`config.mk`:
```
export PLATFORM = ihp-sg13g2
export DESIGN_NAME = brq_dmem_bridge
export DESIGN_NICKNAME = d
export VERILOG_FILES = /design/src/rtl/brq_pkg.sv /design/src/rtl/brq_lsu_align.sv /design/src/rtl/brq_dmem_bridge.sv
export SDC_FILE = /design/constraint.sdc
export NUM_CORES = 1
export LEC_CHECK = 0
export ABC_AREA = 1
export ABC_CLOCK_PERIOD_IN_PS = 2000
export BUFFER_PORTS_ARGS = -buffer_cell sg13g2_buf_2
export CAP_MARGIN = 40
export CORE_MARGIN = 22
export CORE_UTILIZATION = 47
export DETAILED_ROUTE_END_ITERATION = 8
export GPL_TIMING_DRIVEN = 0
export PLACE_DENSITY = 0.78
export SKIP_CTS_REPAIR_TIMING = 1
export SYNTH_ARGS = -nofsm -noshare
export SYNTH_HDL_FRONTEND = slang
export SYNTH_SLANG_ARGS = --single-unit
```
`constraint.sdc`:
```
create_clock -name brq_clk -period 2 [get_ports brq_clk]
set_input_delay 0.1 -clock brq_clk [delete_from_list [all_inputs] [get_ports brq_clk]]
set_output_delay 0.1 -clock brq_clk [all_outputs]
set_load 0.02 [all_outputs]
```
`src/rtl/brq_pkg.sv`:
```
// Shared definitions for the core-to-data-memory bridge: FSM states,
// func3 size codes, strobe width and size-code classification helpers.
package brq_pkg;

  typedef enum logic [1:0] {
    IDLE = 2'd0,
    REQ  = 2'd1,
    WAIT = 2'd2,
    DONE = 2'd3
  } brq_state_e;

  localparam logic [2:0] SZ_B  = 3'b000;
  localparam logic [2:0] SZ_H  = 3'b001;
  localparam logic [2:0] SZ_W  = 3'b010;
  localparam logic [2:0] SZ_BU = 3'b100;
  localparam logic [2:0] SZ_HU = 3'b101;

  localparam int STRB_W = 4;

  // Byte-sized access (signed or unsigned)
  function automatic logic sz_is_byte(input logic [2:0] sz);
    return (sz == SZ_B) || (sz == SZ_BU);
  endfunction

  // Half-sized access (signed or unsigned)
  function automatic logic sz_is_half(input logic [2:0] sz);
    return (sz == SZ_H) || (sz == SZ_HU);
  endfunction

  // Loads that sign-extend; every other code zero-extends or is a word
  function automatic logic sz_is_signed(input logic [2:0] sz);
    return (sz == SZ_B) || (sz == SZ_H);
  endfunction

endpackage

```
`src/rtl/brq_lsu_align.sv`:
```
// Lane steering for the bridge: load lane select with sign/zero extension,
// store data replication and byte strobe generation. Purely combinational.
// Any size code that is not a byte or half code is handled as a word.
module brq_lsu_align
  import brq_pkg::*;
#(
  parameter int DataWidth = 32
) (
  input  logic [1:0]           i_addr_lo,
  input  logic [2:0]           i_size,
  input  logic [DataWidth-1:0] i_wdata,
  input  logic [DataWidth-1:0] i_rdata,
  output logic [DataWidth-1:0] o_wdata,
  output logic [STRB_W-1:0]    o_wstrb,
  output logic [DataWidth-1:0] o_rdata
);

  logic [7:0]  w_byte;
  logic [15:0] w_half;
  logic        w_sign;

  // Load path: pick the addressed lane, then extend to full width
  always_comb begin
    w_byte = i_rdata[7:0];
    case (i_addr_lo)
      2'd0: w_byte = i_rdata[7:0];
      2'd1: w_byte = i_rdata[15:8];
      2'd2: w_byte = i_rdata[23:16];
      2'd3: w_byte = i_rdata[31:24];
      default: w_byte = i_rdata[7:0];
    endcase
    w_half = i_addr_lo[1] ? i_rdata[31:16] : i_rdata[15:0];
    w_sign = sz_is_signed(i_size);
    if (sz_is_byte(i_size)) begin
      o_rdata = {{(DataWidth-8){w_sign & w_byte[7]}}, w_byte};
    end else if (sz_is_half(i_size)) begin
      o_rdata = {{(DataWidth-16){w_sign & w_half[15]}}, w_half};
    end else begin
      o_rdata = i_rdata;
    end
  end

  // Store path: replicate data across lanes and raise the addressed strobes
  always_comb begin
    if (sz_is_byte(i_size)) begin
      o_wdata = {4{i_wdata[7:0]}};
      o_wstrb = 4'b0001 << i_addr_lo;
    end else if (sz_is_half(i_size)) begin
      o_wdata = {2{i_wdata[15:0]}};
      o_wstrb = i_addr_lo[1] ? 4'b1100 : 4'b0011;
    end else begin
      o_wdata = i_wdata;
      o_wstrb = 4'b1111;
    end
  end

endmodule

```
`src/rtl/brq_dmem_bridge.sv`:
```
// Core load/store port to single-cycle-ack data memory bridge.
// One outstanding access; IDLE -> REQ -> (WAIT) -> DONE -> IDLE.
// A bounded wait turns a missing mem_ack into a one-cycle bus_err pulse.
// Optional macro BRQ_DMEM_MISALIGN_TRAP_EN: misaligned half/word accesses
// complete immediately with bus_err instead of touching memory.
module brq_dmem_bridge
  import brq_pkg::*;
#(
  parameter int DataWidth     = 32,
  parameter int AddrWidth     = 15,
  parameter int TimeoutCycles = 15
) (
  input  logic                 brq_clk,
  input  logic                 brq_rst,
  input  logic [AddrWidth-1:0] core_addr,
  input  logic [DataWidth-1:0] core_wdata,
  input  logic                 core_ren,
  input  logic                 core_wen,
  input  logic [2:0]           core_byte_en,
  output logic [DataWidth-1:0] core_rdata,
  output logic                 core_stall,
  output logic                 bus_err,
  output logic                 mem_req,
  output logic                 mem_we,
  output logic [AddrWidth-3:0] mem_addr,
  output logic [STRB_W-1:0]    mem_wstrb,
  output logic [DataWidth-1:0] mem_wdata,
  input  logic [DataWidth-1:0] mem_rdata,
  input  logic                 mem_ack
);

  localparam logic [7:0] TO_LAST = 8'(TimeoutCycles - 1);

  brq_state_e           r_state;
  logic [1:0]           r_addr_lo;
  logic [2:0]           r_size;
  logic [7:0]           r_cnt;
  logic                 r_mem_req;
  logic                 r_mem_we;
  logic [AddrWidth-3:0] r_mem_addr;
  logic [STRB_W-1:0]    r_mem_wstrb;
  logic [DataWidth-1:0] r_mem_wdata;
  logic [DataWidth-1:0] r_rdata;
  logic                 r_bus_err;

  logic                 w_req;
  logic                 w_misalign;
  logic [1:0]           w_addr_lo;
  logic [2:0]           w_size;
  logic [DataWidth-1:0] w_wdata_rep;
  logic [STRB_W-1:0]    w_wstrb;
  logic [DataWidth-1:0] w_rdata_ext;

  assign w_req = core_ren | core_wen;

  // The aligner sees the live core request in IDLE (store setup) and the
  // latched address/size afterwards (load extension at ack time).
  assign w_addr_lo = (r_state == IDLE) ? core_addr[1:0] : r_addr_lo;
  assign w_size    = (r_state == IDLE) ? core_byte_en   : r_size;

`ifdef BRQ_DMEM_MISALIGN_TRAP_EN
  assign w_misalign = sz_is_half(core_byte_en) ? core_addr[0]
                    : (!sz_is_byte(core_byte_en) && (core_addr[1:0] != 2'b00));
`else
  assign w_misalign = 1'b0;
`endif

  brq_lsu_align #(
    .DataWidth(DataWidth)
  ) u_align (
    .i_addr_lo(w_addr_lo),
    .i_size   (w_size),
    .i_wdata  (core_wdata),
    .i_rdata  (mem_rdata),
    .o_wdata  (w_wdata_rep),
    .o_wstrb  (w_wstrb),
    .o_rdata  (w_rdata_ext)
  );

  // Stall covers the accepting IDLE cycle and the whole memory phase
  always_comb begin
    core_stall = (r_state == REQ) || (r_state == WAIT) ||
                 ((r_state == IDLE) && w_req);
  end

  assign mem_req    = r_mem_req;
  assign mem_we     = r_mem_we;
  assign mem_addr   = r_mem_addr;
  assign mem_wstrb  = r_mem_wstrb;
  assign mem_wdata  = r_mem_wdata;
  assign core_rdata = r_rdata;
  assign bus_err    = r_bus_err;

  // Access sequencer with registered memory-side and response outputs
  always_ff @(posedge brq_clk or posedge brq_rst) begin
    if (brq_rst) begin
      r_state     <= IDLE;
      r_addr_lo   <= 2'b00;
      r_size      <= 3'b000;
      r_cnt       <= 8'd0;
      r_mem_req   <= 1'b0;
      r_mem_we    <= 1'b0;
      r_mem_addr  <= '0;
      r_mem_wstrb <= '0;
      r_mem_wdata <= '0;
      r_rdata     <= '0;
      r_bus_err   <= 1'b0;
    end else begin
      case (r_state)
        IDLE: begin
          if (w_req && w_misalign) begin
            r_rdata   <= '0;
            r_bus_err <= 1'b1;
            r_state   <= DONE;
          end else if (w_req) begin
            // A simultaneous ren/wen is a store
            r_addr_lo   <= core_addr[1:0];
            r_size      <= core_byte_en;
            r_cnt       <= 8'd0;
            r_mem_req   <= 1'b1;
            r_mem_we    <= core_wen;
            r_mem_addr  <= core_addr[AddrWidth-1:2];
            r_mem_wstrb <= core_wen ? w_wstrb : '0;
            r_mem_wdata <= w_wdata_rep;
            r_state     <= REQ;
          end
        end
        REQ, WAIT: begin
          r_cnt <= r_cnt + 8'd1;
          if (mem_ack) begin
            r_rdata   <= w_rdata_ext;
            r_mem_req <= 1'b0;
            r_state   <= DONE;
          end else if (r_cnt == TO_LAST) begin
            r_rdata   <= '0;
            r_bus_err <= 1'b1;
            r_mem_req <= 1'b0;
            r_state   <= DONE;
          end else begin
            r_state <= WAIT;
          end
        end
        DONE: begin
          // Response is only meaningful for the single DONE cycle
          r_rdata   <= '0;
          r_bus_err <= 1'b0;
          r_state   <= IDLE;
        end
        default: r_state <= IDLE;
      endcase
    end
  end

endmodule

```
==> results of run 1 <==
through the flow:
stage / instance area (um^2) / hold slack, ns / worst slack [ns]
after floorplan: 9160 / 0.199 / 0.705
after global placement: 10700 / 0.274 / 0.459
after detailed placement: 11100 / 0.283 / -0.231
after CTS: 11900 / -0.0353 / -0.241
after global routing: 12400 / 0.00287 / 0.0519
final: 12400 / 0.0147 / 0.170
power by group through the flow:
stage          Clock (mW)  Sequential (mW)  Combinational (mW)
2_1_floorplan           0             4.52                2.46
3_3_place_gp            0             4.16                4.07
3_5_place_dp            0             4.18                4.42
4_1_cts              1.86             4.17                4.42
5_1_grt              1.93             4.23                4.88
6_report             1.83             4.17                4.47
registers in the layout, summed over array words and instances, names as in the netlist:
signal / cells
r_state: 2
mem_we: 1
r_cnt: 8
core_rdata: 32
mem_wdata: 32
bus_err: 1
mem_req: 1
mem_addr: 13
mem_wstrb: 4
r_addr_lo: 2
r_size: 3
synth_stat cells (all sizes together):
| cell | n | share of area, % |
|---|---|---|
| mux2 | 22 | 4.4 |
| a21oi | 34 | 3.4 |
| nor3 | 6 | 0.59 |
| nor2b | 5 | 0.54 |
| o21ai | 25 | 2.5 |
| inv | 61 | 4.1 |
| nand2b | 5 | 0.55 |
| nand2 | 185 | 16 |
| nor2 | 24 | 2.1 |
| a22oi | 43 | 5.1 |
| a221oi | 4 | 0.63 |
| nor4 | 1 | 0.12 |
| a21o | 6 | 0.83 |
| dfrbpq | 99 | 53 |
| nand3 | 21 | 2.1 |
| buf | 30 | 4.5 |
critical path: cells and delay by family (launching register included):
kind	cells	cell delay, ns
AND/OR/NAND/NOR	8	0.51
flip-flops	1	0.22
AO/OA/AOI/OAI	1	0.10
buffers and inverters	9	0.88
logic make-up (layout without fill, tap and decap cells):
| logic type | after synthesis | count (layout) | synth area share (%) |
|---|---|---|---|
| and+or+nand+nor | 247 | 247 | 21.6 |
| buffers and inverters | 91 | 369 | 8.54 |
| DFF | 99 | 99 | 53.0 |
| muxes | 22 | 22 | 4.36 |
| AOI/OAI and AO/OA | 112 | 112 | 12.5 |
worst paths after layout:
check / depth (start not counted) / slack [ns] / end
worst max-delay path: 18 / 0.17 / core_rdata[19]
worst min-delay path: 3 / 0.01 / mem_wdata[11]
worst max register to register: 18 / 0.17 / core_rdata[19]
worst min register to register: 2 / 0.29 / core_rdata[24]
max in group asynchronous: 7 / 0.97 / core_rdata[11]
min in group asynchronous: 3 / 0.15 / mem_wdata[31]
cells in the final DEF (no fill, tap or decap), drive strengths merged:
master / n
o21ai: 25
buf: 267
a21o: 6
dfrbpq: 99
a22oi: 43
nor4: 1
mux2: 22
nand2b: 5
nand3: 21
inv: 74
a21oi: 34
dlygate4sd3: 28
a221oi: 4
nand2: 185
nor2: 24
nor2b: 5
nor3: 6
layout make-up:
cell class / count / area, um^2 / area share, %
inverters: 61 / 374 / 3.03
plain buffers: 30 / 410 / 3.32
multi-input cells: 381 / 3520 / 28.5
clock inverters: 13 / 70.8 / 0.573
clock buffers: 17 / 749 / 6.07
flip-flops and latches: 99 / 4850 / 39.3
repair buffers: 248 / 2380 / 19.2
routing by layer:
layer / track usage [%] / vias up / wire length, um
Metal1: - / 2504 / -
Metal2: 22.7 / 2321 / 12000
Metal3: 16.2 / 219 / 11600
Metal4: 0.402 / 7 / 1320
Metal5: 0 / - / 30
==> metrics.txt, run 1 <==
pins over their fanout limit 1; standard-cell rows 36; die height 184 um; Initial DRC Count 337; Worst Tran Pin Value about 0.31 ns; Startpoint Class flip-flop; fin crit period 1.83 ns; Peak supply drop 12.3 mV; Area Growth Syn to Fin 34.9%; syn avg cell area 16.0 um^2; Fmax achieved around 550 MHz; Syn Nets 658; PortBufs between 150 and 200; Final #Nets 925; Cell Int Power 6.90 mW; I/O Pins 172; Initial Util 48.3%; Max-slew headroom between 80% and 90%; die width ~180 um; Setup crit start r_state[0]; final setup fails 0; CP arrival 2.01 ns; HPWL Detailed 20.1 mm; Seq/Total Area, Yosys 53.0%; CTS buffer count 17; post-layout util 65.2%; number of remaining DRC errors 0; TritonCTS clock tree done; # Taps 0; WS Path Type flip-flop to flip-flop; Worst setup EP type flip-flop; final hold vios 0; vias in the first global route slightly above 5000; Pre-Repair DR Iteration Count 4; Core ar. approximately 19000 um^2; setup_tns 0 ns; max-slew violations 0; worst endpoint required time 2.18 ns; initial antenna violation count 0; final std cells w/o fill 849; Mapped Cells 571; Post-Route WL 25.0 mm; Clock power frac 17.5%; layout cell share with drive strength beyond 1 29.7%; Comb pwr share a little over two fifths; HP Class input pin to flip-flop; Final Power 10.5 mW; die area 33700 um^2; post-route ant nets 0; clock skew 0.00468 ns; placed insts 790; Netlist Area Pre-Place 9160 um^2; pin count of the biggest net entering global routing 17; failing checks max-fanout violations; Lkg Pwr 508 nW; RSZ-0062 raised after global routing no; diodes inserted 0; YS warnings 1; Total Routing Usage GR 9.63%; RD Place Congestion 0.599; first-pass GRT wire length 35.8 mm; switching power 3.57 mW; routed via count 5051; grt ovf 0; Final period util 91.5%; Slowest Stage Delay on Critical Path 0.22 ns; Crit-path slowest cell dfrbpq_1; Pwr Density 848 nW/um^2; TritonCTS Sinks 99; root buffer cell buf_8; worst path cell trace nor2_2 -> buf_2 -> nand2b_2 -> nand2_2 -> buf_16 -> buf_4 -> inv_16 -> buf_2 -> nor2_2 -> buf_8 -> inv_4 -> nor2_2 -> buf_8 -> buf_1 -> a22oi_1 -> nand2_1 -> nand2_2 -> nand2_2; Filler Cells Inserted 947; sw frac 34.1%; clock slew at reported path FFs 0.03 ns; Crit Path Max Fanout 8; H-tree lvl count 4; Clk Latency, worst-skew pair 0.30 ns; Longest Clk Path Bufs 2; status complete, but fails checks; Yosys reg bits 99; hold path start core_wdata[11]; Wirelength per Cell 29.5 um; worst reg2reg startpoint r_state[0]; vias per cell 5.95; Synth cell types 28; max_cap viols 0; register share of total power about two fifths
(Power assumes the default switching activity.)
==> inputs of run 2 (changes only) <==
--- a/config.mk
+++ b/config.mk
@@ -7,7 +7,7 @@
 export LEC_CHECK = 0
 export ABC_AREA = 1
 export ABC_CLOCK_PERIOD_IN_PS = 2000
-export BUFFER_PORTS_ARGS = -buffer_cell sg13g2_buf_2
+export BUFFER_PORTS_ARGS = -buffer_cell sg13g2_buf_4
 export CAP_MARGIN = 40
 export CORE_MARGIN = 22
 export CORE_UTILIZATION = 47
==> run 2 against run 1 <==
The run still ends with max-fanout violations unresolved; sequential power about the same; combinational power is 7.8% higher; count of clock-buffer cells in the layout did not move; worst setup slack got worse by 0.023 ns; cell count grew 0.47%; global-route usage grew 0.14 points; non-clock buffer count is 4 higher; die area is the same; maximum frequency decreased by 1.3%; clock power is essentially flat.
==> metrics.txt, run 2 (same netlist as run 1, synthesis figures left out) <==
die height 184 um (unchanged); Multi-input gate area 3520 um^2 (unchanged); post-route ant nets 0 (unchanged); failing checks max-fanout violations (unchanged); Initial Util 48.3% (unchanged); Pwr Density 813 nW/um^2 (was 848 nW/um^2); worst path cell trace nor2_2 -> buf_2 -> nand2b_2 -> nand2_2 -> buf_16 -> buf_4 -> inv_16 -> buf_1 -> nor2_2 -> buf_8 -> inv_4 -> nor2_2 -> buf_8 -> buf_2 -> a22oi_1 -> nand2_1 -> nand2_2 -> nand2_2 (was nor2_2 -> buf_2 -> nand2b_2 -> nand2_2 -> buf_16 -> buf_4 -> inv_16 -> buf_2 -> nor2_2 -> buf_8 -> inv_4 -> nor2_2 -> buf_8 -> buf_1 -> a22oi_1 -> nand2_1 -> nand2_2 -> nand2_2); most common cell after layout, fill and taps aside buf_4 (was buf_2); diodes inserted 0 (unchanged); first-pass GRT wire length 36.5 mm (was 35.8 mm); status complete, but fails checks (unchanged); Final Power 10.8 mW (was 10.5 mW); Crit-path slowest cell dfrbpq_1 (unchanged); Worst setup EP type flip-flop (unchanged); Cell Area, Placed 12000 um^2 (was 11100 um^2); Max-slew headroom 85.7% (was 87.5%); setup_tns 0 ns (unchanged); Wirelength per Cell 29.7 um (was 29.5 um); final worst slack 0.147 ns (was 0.170 ns); post-layout util 70.4% (was 65.2%); Comb pwr share 44.4% (was 42.7%); Longest Clk Path Bufs 2 (unchanged); max_cap viols 0 (unchanged); Final #Nets 929 (was 925); most frequent cells in the layout buf_4 (180), nand2_1 (161), dfrbpq_1 (99) (was buf_2 (181), nand2_1 (161), dfrbpq_1 (99)); Area Growth Syn to Fin 45.7% (was 34.9%); Slowest Stage Delay on Critical Path 0.21 ns (was 0.22 ns); clock slew at reported path FFs 0.03 ns (about the same); Lkg Pwr 485 nW (was 508 nW); Clock power frac 16.8% (was 17.5%); Pre-Repair DR Iteration Count 4 (unchanged); vias in the first global route 5046 (was 5089); Crit Path Max Fanout 8 (unchanged); final hold vios 0 (unchanged); post-route design area 13300 um^2 (was 12400 um^2); Clk Latency, worst-skew pair 0.30 ns (about the same); TritonCTS Sinks 99 (unchanged); fin crit period 1.85 ns (was 1.83 ns); Worst Tran Pin Value 0.359 ns (was 0.313 ns); Post-Route WL 25.3 mm (was 25.0 mm); sw frac 33.3% (was 34.1%); Fmax achieved 540 MHz (was 547 MHz); WS Path Type flip-flop to flip-flop (unchanged); switching power 3.61 mW (was 3.57 mW); initial antenna violation count 0 (unchanged); Setup crit start r_state[0] (unchanged); CTS buffer count 17 (unchanged); Cell Int Power 7.23 mW (was 6.90 mW); Core ar. 18900 um^2 (unchanged); worst reg2reg startpoint r_state[0] (unchanged); pins over their fanout limit 1 (unchanged); standard-cell rows 36 (unchanged); HP Class input pin to flip-flop (unchanged); Peak supply drop 8.38 mV (was 12.3 mV); clock skew 0.00812 ns (was 0.00468 ns); register share of total power 38.7% (was 39.8%); number of remaining DRC errors 0 (unchanged); HPWL Detailed 20.3 mm (was 20.1 mm); Initial DRC Count 291 (was 337); layout cell share with drive strength beyond 1 29.5% (was 29.7%); die area 33700 um^2 (unchanged); Final period util 92.6% (was 91.5%); TritonCTS clock tree done (unchanged); hold path start core_addr[1] (was core_wdata[11]); RD Place Congestion 0.601 (was 0.599); I/O Pins 172 (unchanged); PortBufs 171 (unchanged); H-tree lvl count 4 (unchanged); max-slew violations 0 (unchanged); grt ovf 0 (unchanged); R2R setup slack 0.15 ns (was 0.17 ns); CP arrival 2.03 ns (was 2.01 ns); Filler Cells Inserted 825 (was 947); Startpoint Class flip-flop (unchanged); routed via count 4934 (was 5051); worst endpoint required time 2.18 ns (about the same); CP top delay family buffers and inverters (unchanged); pin count of the biggest net entering global routing 17 (unchanged); die width 184 um (unchanged); Sequential Area 4850 um^2 (unchanged); # Taps 0 (unchanged); RSZ-0062 raised after global routing no (unchanged); Total Routing Usage GR 9.77% (was 9.63%); worst slack at placement -0.212 ns (was -0.231 ns); WP buf/inv 9 (unchanged); root buffer cell buf_8 (unchanged); vias per cell 5.78 (was 5.95); final setup fails 0 (unchanged)
==> run 2: cell count changes in the layout (fill, tap and decap cells not counted), sizes merged <==
cell | previous run | this run
buf | 267 | 268
dlygate4sd3 | 28 | 31
==> run 2: power groups by stage <==
stage	clock, mW	combinational [mW]	sequential (mW)
after floorplan	0	2.46	4.52
after global placement	0	4.40	4.19
after detailed placement	0	4.74	4.20
after CTS	1.85	4.74	4.20
after global routing	1.92	5.23	4.26
final	1.82	4.82	4.20
==> run 2: worst reg2reg max path: stages, from the launching register on <==
cell	delay, ns
dfrbpq_1	0.21
nor2_2	0.09
buf_2	0.15
nand2b_2	0.07
nand2_2	0.07
buf_16	0.08
buf_4	0.14
inv_16	0.04
buf_1	0.15
nor2_2	0.09
buf_8	0.09
inv_4	0.02
nor2_2	0.09
buf_8	0.10
buf_2	0.11
a22oi_1	0.07
nand2_1	0.06
nand2_2	0.06
nand2_2	0.03
==> run 2: final timing paths <==
path / end / cells past startpoint
max: core_rdata[18] / 18
min: r_addr_lo[1] / 3
max reg2reg: core_rdata[18] / 18
min reg2reg: r_cnt[3] / 2
max in group asynchronous: core_rdata[16] / 7
min in group asynchronous: r_state[1] / 4
==> run 2: routing by layer <==
layer / wire length (um) / share of wire [%] / GRT usage [%] / up-vias
Metal1: - / - / - / 2512
Metal2: 12600 / 50 / 23.0 / 2284
Metal4: 900 / 3.6 / 0.147 / 2
Metal5: 6 / 0.024 / 0 / -
Metal3: 11800 / 47 / 16.7 / 136
==> run 2: per-stage QoR <==
step | instances | hold slack [ns]
2_1_floorplan | 571 | 0.199
5_1_grt | 853 | 0.00177
4_1_cts | 820 | -0.0358
3_5_place_dp | 790 | 0.275
6_report | 853 | 0.00806
3_3_place_gp | 742 | 0.274
==> run 2: final cells by class <==
class	count	area share, %
Sequential cell	99	36.4
Clock buffer	17	5.62
Inverter	61	2.80
Clock inverter	13	0.530
Buffer	30	3.07
Multi-Input combinational cell	381	26.4
Timing Repair Buffer	252	25.2
==> inputs of run 3 (changes only) <==
--- a/config.mk
+++ b/config.mk
@@ -9,11 +9,13 @@
 export ABC_CLOCK_PERIOD_IN_PS = 2000
 export BUFFER_PORTS_ARGS = -buffer_cell sg13g2_buf_4
 export CAP_MARGIN = 40
+export CELL_PAD_IN_SITES_DETAIL_PLACEMENT = 1
+export CELL_PAD_IN_SITES_GLOBAL_PLACEMENT = 2
 export CORE_MARGIN = 22
-export CORE_UTILIZATION = 47
+export CORE_UTILIZATION = 30
 export DETAILED_ROUTE_END_ITERATION = 8
 export GPL_TIMING_DRIVEN = 0
-export PLACE_DENSITY = 0.78
+export PLACE_DENSITY_LB_ADDON = 0.1
 export SKIP_CTS_REPAIR_TIMING = 1
 export SYNTH_ARGS = -nofsm -noshare
 export SYNTH_HDL_FRONTEND = slang
==> run 3 against run 2 <==
Sequential share of layout area decreased by 0.46 points; non-clock buffer count increased by 8; worst hold slack worse by 0.0032 ns; the flow still finishes with violations (max-fanout violations); via count decreased by 1.9%; flip-flop and latch count stayed put; wire length up 15%; maximum frequency up 2.9%; cell area grew 1.4%; total power rose by 1.8%; clock skew is 0.0062 ns higher; global-route usage is 1.7 points lower; register-to-register slack improved by 0.05 ns.
==> metrics.txt, run 3 (same netlist as run 1, synthesis figures left out) <==
Sequential Area 4850 um^2 (about the same); FF-to-FF End core_rdata[17] (was core_rdata[18]); final hold vios 0 (unchanged); Core ar. 30300 um^2 (was 18900 um^2); Final period util 90.1% (was 92.6%); clock slew at reported path FFs 0.03 ns (about the same); Worst setup EP type flip-flop (unchanged); clock skew 0.0144 ns (was 0.00812 ns); vias in the first global route 5307 (was 5046); Filler Cells Inserted 2052 (was 825); CP arrival 1.99 ns (was 2.03 ns); Peak supply drop 11.2 mV (was 8.38 mV); worst reg2reg startpoint r_state[0] (unchanged); root buffer cell buf_8 (unchanged); Worst setup endpoint core_rdata[17] (was core_rdata[18]); worst endpoint required time 2.19 ns (was 2.18 ns); # Taps 0 (unchanged); routed wl Metal3 13.0 mm (was 11.8 mm); final setup fails 0 (unchanged); CTS buffer count 17 (unchanged); I/O Pins 172 (unchanged); failing checks max-fanout violations (unchanged); final std cells w/o fill 861 (was 853); Lkg Pwr 1100 nW (was 485 nW); placed insts 790 (unchanged); pin count of the biggest net entering global routing 17 (unchanged); post-route ant nets 0 (unchanged); status complete, but fails checks (unchanged); die height 219 um (was 184 um); RD Place Congestion 0.575 (was 0.601); Crit Path Max Fanout 8 (unchanged); Fmax achieved 555 MHz (was 540 MHz); grt ovf 0 (unchanged); Cell Area, Placed 12000 um^2 (unchanged); layout cell share with drive strength beyond 1 29.7% (was 29.5%); DR WL Metal4 506 um (was 900 um); Pre-Repair DR Iteration Count 4 (unchanged); Area Growth Syn to Fin 47.7% (was 45.7%); PortBufs 171 (unchanged); Total Routing Usage GR 8.07% (was 9.77%); Hold Path Depth 2 (was 3); Longest Clk Path Bufs 2 (unchanged); most common cell after layout, fill and taps aside buf_4 (unchanged); Startpoint Class flip-flop (unchanged); Worst Tran Pin Value 0.353 ns (was 0.359 ns); Crit-path slowest cell dfrbpq_2 (was dfrbpq_1); HP Class input pin to flip-flop (unchanged); Initial DRC Count 189 (was 291); post-route design area 13500 um^2 (was 13300 um^2); first-pass GRT wire length 41.7 mm (was 36.5 mm); Pwr Density 816 nW/um^2 (was 813 nW/um^2); Initial Util 30.2% (was 48.3%); max_cap viols 0 (unchanged); vias per cell 5.62 (was 5.78); worst reg-to-reg path cell count 19 (was 18); CP most frequent cell buf_8; TritonCTS clock tree done (unchanged); Multi-input gate area 3520 um^2 (unchanged); Final #Nets 937 (was 929); Post-Route WL 29.0 mm (was 25.3 mm); number of remaining DRC errors 0 (unchanged); Max-slew headroom 85.9% (was 85.7%); H-tree lvl count 4 (unchanged); WS Path Type flip-flop to flip-flop (unchanged); die width 219 um (was 184 um); HPWL Detailed 23.8 mm (was 20.3 mm); die area 47800 um^2 (was 33700 um^2); TritonCTS Sinks 99 (unchanged); routed via count 4841 (was 4934); Clk Latency, worst-skew pair 0.31 ns (was 0.30 ns); fin crit period 1.80 ns (was 1.85 ns); Metal2 WL 15.5 mm (was 12.6 mm); Slowest Stage Delay on Critical Path 0.20 ns (was 0.21 ns); RSZ-0062 raised after global routing no (unchanged); max-slew violations 0 (unchanged); most frequent cells in the layout buf_4 (181), nand2_1 (161), dfrbpq_1 (97) (was buf_4 (180), nand2_1 (161), dfrbpq_1 (99)); pins over their fanout limit 1 (unchanged); diodes inserted 0 (unchanged); worst path cell trace nor2_2 -> buf_8 -> nand2b_2 -> nand2_2 -> buf_16 -> buf_8 -> inv_16 -> buf_4 -> nor2_2 -> buf_8 -> buf_4 -> inv_4 -> nor2_2 -> buf_8 -> buf_2 -> a22oi_1 -> nand2_1 -> nand2_2 -> nand2_2 (was nor2_2 -> buf_2 -> nand2b_2 -> nand2_2 -> buf_16 -> buf_4 -> inv_16 -> buf_1 -> nor2_2 -> buf_8 -> inv_4 -> nor2_2 -> buf_8 -> buf_2 -> a22oi_1 -> nand2_1 -> nand2_2 -> nand2_2); Wirelength per Cell 33.7 um (was 29.7 um); standard-cell rows 46 (was 36); initial antenna violation count 0 (unchanged); Setup crit start r_state[0] (unchanged); R2R setup slack 0.20 ns (was 0.15 ns)
run 3: how the worst min path moves through the flow:
stage,from,endpoint,slack (ns)
floorplan,core_byte_en[1],r_size[1],0.20
global placement,core_byte_en[1],r_size[1],0.27
detailed placement,core_byte_en[1],r_size[1],0.28
CTS,core_byte_en[1],r_size[1],-0.05
global route,core_byte_en[2],r_size[2],0.003
finish,core_byte_en[2],r_size[2],0.005
run 3: per-stage QoR:
stage | TNS, ns | utilization [%] | hold slack, ns | total power, mW | worst slack (ns)
global route | 0 | 44.6 | 0.00259 | 11.7 | 0.0412
detailed placement | -9.89 | 39.6 | 0.279 | 9.14 | -0.647
floorplan | 0 | - | 0.199 | 6.98 | 0.705
global placement | 0 | 38.4 | 0.272 | 8.81 | 0.335
CTS | -10.45 | 42.3 | -0.0462 | 11.0 | -0.659
finish | 0 | 44.6 | 0.00487 | 11.0 | 0.199
run 3: power breakdown:
part	switching (mW)	internal (mW)
clock network	0.657	1.22
logic	2.78	2.19
registers	0.306	3.89
total	3.74	7.29
run 3: layout make-up:
type                       count  share of cell area (%)
clock buffer                  17                    5.54
clock inverter                13                   0.523
inverter                      61                    2.76
multi-input combinational    381                    26.1
sequential                    99                    35.9
timing repair buffer         260                    26.2
buffer                        30                    3.03
run 3: critical path: cells and delay by family, from the launching register on:
kind / cells / cell delay [ns]
AOI/OAI and AO/OA: 1 / 0.10
buffers and inverters: 10 / 0.87
and+or+nand+nor: 8 / 0.49
DFF: 1 / 0.20
run 3: routing by layer:
| metal | share of wire [%] | global-route usage [%] |
|---|---|---|
| Metal5 | 0 | 0 |
| Metal4 | 1.7 | 0.242 |
| Metal3 | 45 | 13.1 |
| Metal2 | 53 | 19.6 |
